==> src/rtl/alu_muldiv_sequencer_pkg.sv <==
// Shared op codes, FSM states and op-decode helpers for the multiply/divide unit.
package alu_muldiv_sequencer_pkg;

  typedef enum logic [1:0] {
    MD_MULT  = 2'b00,
    MD_MULTU = 2'b01,
    MD_DIV   = 2'b10,
    MD_DIVU  = 2'b11
  } md_op_e;

  typedef enum logic [2:0] {
    IDLE,
    PREP,
    ITER,
    FIX,
    DONE
  } md_state_e;

  function automatic logic op_is_signed(md_op_e o);
    return (o == MD_MULT) || (o == MD_DIV);
  endfunction

  function automatic logic op_is_div(md_op_e o);
    return (o == MD_DIV) || (o == MD_DIVU);
  endfunction

endpackage

==> src/rtl/muldiv_addsub.sv <==
// Combinational add/sub for one shift-add / restoring-divide step; borrow is the bit
// above the result and is only meaningful for subtraction.
module muldiv_addsub #(
  parameter int unsigned W = 33
) (
  input  logic [W-1:0] x,
  input  logic [W-1:0] y,
  input  logic         sub,
  output logic [W-1:0] sum,
  output logic         borrow
);

  logic [W:0] full;

  // Widen by one bit so the borrow out of the top lands in full[W]
  always_comb begin
    full   = sub ? ({1'b0, x} - {1'b0, y}) : ({1'b0, x} + {1'b0, y});
    sum    = full[W-1:0];
    borrow = sub & full[W];
  end

endmodule

==> src/rtl/alu_muldiv_sequencer.sv <==
// Multi-cycle MULT/MULTU/DIV/DIVU unit: sign-magnitude prep, WIDTH add/sub steps,
// sign fix-up, then a one-cycle done pulse with hi/lo held until the next result.
module alu_muldiv_sequencer
  import alu_muldiv_sequencer_pkg::*;
#(
  parameter int unsigned WIDTH = 32,
  parameter int unsigned CNT_W = 6
) (
  input  logic             clk,
  input  logic             rst_n,
  input  logic             start,
  input  logic [1:0]       op,
  input  logic [WIDTH-1:0] a,
  input  logic [WIDTH-1:0] b,
  input  logic             flush,
  output logic             busy,
  output logic             done,
  output logic             div_zero,
  output logic [WIDTH-1:0] hi,
  output logic [WIDTH-1:0] lo
);

  md_state_e          state_q, state_d;
  md_op_e             op_q;
  logic [WIDTH-1:0]   a_q, b_q;
  logic [WIDTH-1:0]   m_q;          // |a| for multiply, |b| for divide
  logic [WIDTH-1:0]   w_hi_q;       // product high / partial remainder
  logic [WIDTH-1:0]   w_lo_q;       // product low / quotient
  logic [WIDTH-1:0]   res_hi_q, res_lo_q;
  logic               sign_a_q, sign_b_q, dz_q;
  logic [CNT_W-1:0]   cnt_q;

  logic               accept, sgn, is_div, b_zero;
  logic [WIDTH-1:0]   abs_a, abs_b;
  logic [WIDTH:0]     add_x, add_y, add_sum, mul_c_hi;
  logic               add_borrow;
  logic [WIDTH-1:0]   step_hi, step_lo, fix_hi, fix_lo;
  logic [2*WIDTH-1:0] prod_neg;

  assign accept = start && !flush && (state_q == IDLE || state_q == DONE);
  assign sgn    = op_is_signed(op_q);
  assign is_div = op_is_div(op_q);
  assign b_zero = (b_q == '0);

  // FSM state register
  always_ff @(posedge clk) begin
    if (!rst_n) state_q <= IDLE;
    else        state_q <= state_d;
  end

  // FSM next state; flush overrides every transition including an accept
  always_comb begin
    state_d = state_q;
    unique case (state_q)
      IDLE:    if (start) state_d = PREP;
      PREP:    state_d = (is_div && b_zero) ? DONE : ITER;
      ITER:    if (cnt_q == CNT_W'(1)) state_d = FIX;
      FIX:     state_d = DONE;
      DONE:    state_d = start ? PREP : IDLE;
      default: state_d = IDLE;
    endcase
    if (flush) state_d = IDLE;
  end

  // FSM outputs
  always_comb begin
    busy     = (state_q == PREP) || (state_q == ITER) || (state_q == FIX);
    done     = (state_q == DONE);
    div_zero = dz_q;
    hi       = res_hi_q;
    lo       = res_lo_q;
  end

  muldiv_addsub #(.W(WIDTH + 1)) u_addsub (
    .x      (add_x),
    .y      (add_y),
    .sub    (is_div),
    .sum    (add_sum),
    .borrow (add_borrow)
  );

  // Datapath combinational: magnitudes, one iteration step, and sign fix-up
  always_comb begin
    abs_a    = (sgn && a_q[WIDTH-1]) ? -a_q : a_q;
    abs_b    = (sgn && b_q[WIDTH-1]) ? -b_q : b_q;
    add_x    = is_div ? {w_hi_q, w_lo_q[WIDTH-1]} : {1'b0, w_hi_q};
    add_y    = {1'b0, m_q};
    mul_c_hi = w_lo_q[0] ? add_sum : {1'b0, w_hi_q};
    if (is_div) begin
      step_hi = add_borrow ? add_x[WIDTH-1:0] : add_sum[WIDTH-1:0];
      step_lo = {w_lo_q[WIDTH-2:0], ~add_borrow};
    end else begin
      step_hi = mul_c_hi[WIDTH:1];
      step_lo = {mul_c_hi[0], w_lo_q[WIDTH-1:1]};
    end
    prod_neg = -{w_hi_q, w_lo_q};
    fix_hi   = w_hi_q;
    fix_lo   = w_lo_q;
    unique case (op_q)
      MD_MULT: if (sign_a_q ^ sign_b_q) {fix_hi, fix_lo} = prod_neg;
      MD_DIV: begin
        if (sign_a_q ^ sign_b_q) fix_lo = -w_lo_q;
        if (sign_a_q)            fix_hi = -w_hi_q;
      end
      default: ;
    endcase
  end

  // Datapath registers; result registers change only on a completed (unflushed) op
  always_ff @(posedge clk) begin
    if (!rst_n) begin
      op_q     <= MD_MULT;
      a_q      <= '0;
      b_q      <= '0;
      m_q      <= '0;
      w_hi_q   <= '0;
      w_lo_q   <= '0;
      res_hi_q <= '0;
      res_lo_q <= '0;
      sign_a_q <= 1'b0;
      sign_b_q <= 1'b0;
      dz_q     <= 1'b0;
      cnt_q    <= '0;
    end else begin
      if (accept) begin
        op_q <= md_op_e'(op);
        a_q  <= a;
        b_q  <= b;
      end
      unique case (state_q)
        PREP: begin
          sign_a_q <= sgn & a_q[WIDTH-1];
          sign_b_q <= sgn & b_q[WIDTH-1];
          cnt_q    <= CNT_W'(WIDTH);
          w_hi_q   <= '0;
          w_lo_q   <= is_div ? abs_a : abs_b;
          m_q      <= is_div ? abs_b : abs_a;
          if (is_div && b_zero && !flush) begin
            res_hi_q <= a_q;
            res_lo_q <= '1;
            dz_q     <= 1'b1;
          end
        end
        ITER: begin
          cnt_q  <= cnt_q - CNT_W'(1);
          w_hi_q <= step_hi;
          w_lo_q <= step_lo;
        end
        FIX: begin
          if (!flush) begin
            res_hi_q <= fix_hi;
            res_lo_q <= fix_lo;
            dz_q     <= 1'b0;
          end
        end
        default: ;
      endcase
    end
  end

endmodule

==> config.mk <==
export PLATFORM = ihp-sg13g2
export DESIGN_NAME = alu_muldiv_sequencer
export DESIGN_NICKNAME = d
export VERILOG_FILES = /design/src/rtl/alu_muldiv_sequencer_pkg.sv /design/src/rtl/muldiv_addsub.sv /design/src/rtl/alu_muldiv_sequencer.sv
export SDC_FILE = /design/constraint.sdc
export NUM_CORES = 1
export LEC_CHECK = 0
export BUFFER_PORTS_ARGS = -buffer_cell sg13g2_buf_2
export CAP_MARGIN = 30
export CORE_MARGIN = 20
export CORE_UTILIZATION = 59
export CTS_BUF_LIST = sg13g2_buf_4
export DETAILED_ROUTE_END_ITERATION = 10
export GPL_TIMING_DRIVEN = 0
export MAX_ROUTING_LAYER = Metal4
export PLACE_DENSITY = 0.79
export SKIP_CTS_REPAIR_TIMING = 1
export SLEW_MARGIN = 0
export SYNTH_ARGS = -nofsm -noshare
export SYNTH_HDL_FRONTEND = slang
export SYNTH_SLANG_ARGS = --single-unit
export TNS_END_PERCENT = 5
==> constraint.sdc <==
create_clock -name clk -period 3 [get_ports clk]
set_input_delay 0.3 -clock clk [delete_from_list [all_inputs] [get_ports clk]]
set_output_delay 0.3 -clock clk [all_outputs]
set_load 0.1 [all_outputs]
==> metrics.md <==
| Metric | Value |
|---|---|
| Max-fanout violation count | `0` |
| Synth top area share | `about a third` |
| Die outline area | `around 85000 µm²` |
| Worst hold path class | `in2reg` |
| Final setup margin | `-152 ps` |
| Share of power burned in combinational logic | `between 20% and 30%` |
| Top cells by area in the synthesized netlist | `sg13g2_dfrbpq_1 31%, sg13g2_mux2_1 7.0%, sg13g2_a21oi_1 5.9%, sg13g2_xnor2_1 5.7%, sg13g2_buf_1 5.6%` |
| Post-Place Cell Area | `~41000 µm²` |
| Width of the die | `291 µm` |
| Fraction of layout cells with a size suffix above 1 | `roughly 15%` |
| Diode count | `0` |
| Insertion delay to the later sink of the worst-skew pair | `430 ps` |
| Total of buffers placed on input and output ports | `between 100 and 150` |
| Arrival time worst endpoint | `roughly 3400 ps` |
| Fill cell count | `slightly below 3000` |
| Number of distinct library cell variants in the gate-level netlist after synthesis | `38` |
| Switching share of power | `around a quarter` |
| Share of the clock period used by the worst path | `105%` |
| Critical path required time | `3280 ps` |
| Cell-internal power | `between 0.006 and 0.007 W` |
| CTS HTree Levels | `3` |
| Unrepaired setup endpoints after global routing | `yes` |
| Most instantiated library cell after synthesis | `sg13g2_buf_1` |
| I/O pin count | `137` |
| Cell area after synthesis | `~37000 µm²` |
| Startpoint kind of the worst setup timing path | `flip-flop` |
| Metal2 Usage GRT | `between 30% and 40%` |
| Power share of the sequential group | `approximately 53%` |
| Mapped Avg Cell Area | `between 10 and 15 µm²` |
| Final Wtd Congestion | `around 0.77` |
| Clock skew after layout | `around 36 ps` |
| Routed via count divided by cell count | `6.75` |
| Final ANT Viol Nets | `0` |
| Total overflow reported by the global router | `0` |
| Finish-stage setup viols | `38` |
| Vertical extent of the die | `about 290 µm` |
| Initial cell density of the core | `60.2%` |
| Top post-synthesis cells by count | `288 x sg13g2_buf_1, 274 x sg13g2_nor2_1, 241 x sg13g2_a21oi_1` |
| Synthesis Warnings | `1` |
| Tot GR Track Use | `between 20% and 30%` |
| Metal3 Usage GRT | `about a quarter` |
| Wire length per cell after detailed routing | `32.3 µm` |
| Peak VDD IR | `roughly 4.6 mV` |
| Row count | `65` |
| Clock Tree Root | `sg13g2_buf_4` |
| Final setup TNS | `-3250 ps` |
| Final Hold Fails | `0` |
| Number of cells produced by synthesis | `around 2800` |
| Final #Nets | `~3500` |
| TritonCTS buffer count | `between 50 and 60` |
| HPWL reported at the end of detailed placement | `91100 µm` |
| Worst slew margin | `84.9%` |
| Number of clock sinks | `238` |
| Sequential element share of the synthesized area | `between 30% and 40%` |
| Largest area contributor in the netlist | `sg13g2_dfrbpq_1` |
| TAP cells | `0` |
| Power density cells | `roughly 190 nW/µm²` |
| Core region area | `roughly 62000 µm²` |
| Number of antenna violations at the first check in global routing | `0` |
| Area grow syn2layout | `21.5%` |
| Routed Wire Length | `about 110000 µm` |
| Detailed-routing iteration count for the pre-antenna-repair pass | `5` |
| Transition time at the pin with the least slew margin | `around 380 ps` |
| Via count of the first global-routing pass | `21300` |
| F_max | `around 320 MHz` |
| Type of the worst setup path | `reg2reg` |
| Max_cap viols | `0` |
| Cell area after layout | `~45000 µm²` |
| Kind of end point of the critical path | `flip-flop` |
| Status | `finished, violations left` |
| Switching power total | `0.00222 W` |
| Clk pwr share | `approximately 20%` |
| Post-layout minimum cycle time | `around 3200 ps` |
| Maximum fanout along the worst path | `8` |
| Pin count of the biggest net entering global routing | `9` |
| Pins Over Slew Limit | `0` |
| Grt Metal4 use | `roughly 2.3%` |
| Number of vias in the routed layout | `about 24000` |
| Initial drt markers | `2518` |
| Post-CTS clock slew at the launch and capture registers of the worst setup and hold paths | `~50 ps` |
| Global-route layer with the greatest usage | `Metal2` |
| Flops & latches, synth | `between 200 and 250` |
| Top flip-flop cell by instance count after synthesis | `sg13g2_dfrbpq_1` |
| Leakage power figure | `about 1300 nW` |
| Violated checks | `setup timing` |
| First-pass GRT wire length | `around 160000 µm` |
| Clock tree buffer depth | `3` |
| Total DRC errors in the routed layout | `0` |
| TritonCTS clock tree | `done` |
-- final cells by class --
| cell class | instances | area, µm² | area share [%] |
|---|---|---|---|
| Sequential cell | 238 | 11700 | 25.9 |
| Inverter | 82 | 459 | 1.02 |
| Timing Repair Buffer | 421 | 4490 | 9.97 |
| Buffer | 371 | 3780 | 8.39 |
| Multi-Input combinational cell | 2068 | 21900 | 48.6 |
| Clock buffer | 57 | 827 | 1.84 |
| Clock inverter | 31 | 212 | 0.471 |
| Tie cell | 238 | 1730 | 3.83 |
-- worst max-delay path, stage by stage, from the launching register on --
cell             delay [ps]
sg13g2_dfrbpq_1         180
sg13g2_buf_2            100
sg13g2_buf_8            100
sg13g2_nor4_2           170
sg13g2_buf_4            180
sg13g2_nand2_1           70
sg13g2_buf_4            120
sg13g2_nor2_2           160
sg13g2_and4_1           180
sg13g2_buf_4            120
sg13g2_nand4_1          110
sg13g2_buf_2            130
sg13g2_and3_1            90
sg13g2_buf_1             80
sg13g2_o21ai_1          140
sg13g2_and3_1           160
sg13g2_a21o_1           130
sg13g2_a21oi_1           70
sg13g2_o21ai_1           70
sg13g2_buf_4            150
sg13g2_buf_8             80
sg13g2_buf_16            70
sg13g2_mux2_1           150
sg13g2_a221oi_1         150
sg13g2_inv_1             60
-- per-layer routing --
layer / share of wire, % / wire length [µm]
Metal2: 44 / 49300
Metal3: 43 / 48600
Metal4: 14 / 15300
Metal5: 0 / 0
-- cells in the final DEF (no fill, tap or decap), drive strengths merged --
cell type / synthesis / routed
a21o: 20 / 20
a21oi: 252 / 252
a221oi: 35 / 35
a22oi: 87 / 87
and2: 111 / 111
and3: 13 / 13
and4: 5 / 5
buf: 375 / 849
dfrbpq: 238 / 238
inv: 82 / 113
mux2: 144 / 144
nand2: 237 / 237
nand2b: 41 / 41
nand3: 88 / 88
nand3b: 11 / 11
nand4: 38 / 38
nor2: 279 / 279
nor2b: 40 / 40
nor3: 138 / 138
nor4: 38 / 38
o21ai: 227 / 227
or2: 22 / 22
or3: 10 / 10
or4: 12 / 12
tiehi: 1 / 238
xnor2: 146 / 146
xor2: 74 / 74
-- power groups by stage --
| stage | registers (W) | clock network [W] | logic (W) |
|---|---|---|---|
| 2_1_floorplan | 0.00444 | 0 | 0.00134 |
| 3_3_place_gp | 0.00444 | 0 | 0.00173 |
| 3_5_place_dp | 0.00444 | 0 | 0.00185 |
| 4_1_cts | 0.00438 | 0.00162 | 0.00186 |
| 5_1_grt | 0.00438 | 0.00176 | 0.00244 |
| 6_report | 0.00438 | 0.00165 | 0.00232 |
-- flip-flops by register name, indices dropped and copies added (netlist names), 2 cells and up --
register	count
cnt_q	6
op_q	2
w_lo_q	32
a_q	32
state_q	3
lo	32
hi	32
b_q	32
w_hi_q	32
m_q	32
-- path summary, 6_finish.rpt --
check / start / to / slack, ps / depth (start not counted)
max: m_q[4] / w_hi_q[26] / -150 / 24
min: start / state_q[0] / 90 / 3
max reg2reg: m_q[4] / w_hi_q[26] / -150 / 24
min reg2reg: hi[6] / hi[6] / 300 / 2
-- cells by family after synthesis --
kind of cell,Yosys count,share of synthesized area [%]
and+or+nand+nor,1083,26.1
AOI/OAI and AO/OA,621,16.5
buffers and inverters,457,10.3
DFF,238,31.4
xor gates and xnor gates,220,8.61
muxes,144,7.04
other,1,0.0196
-- per-stage QoR --
step	utilization [%]	hold WS, ps	cells	worst slack, ps	power [W]
after floorplan	-	280	3001	376	0.00577
after global placement	65.0	283	3136	-442	0.00617
after detailed placement	67.3	284	3328	-2650	0.00629
after CTS	69.0	77.7	3416	-2670	0.00786
after global routing	73.2	65.9	3506	-251	0.00857
final	73.2	90.1	3506	-152	0.00834
Note: power is estimated with default switching activity, not from simulation.
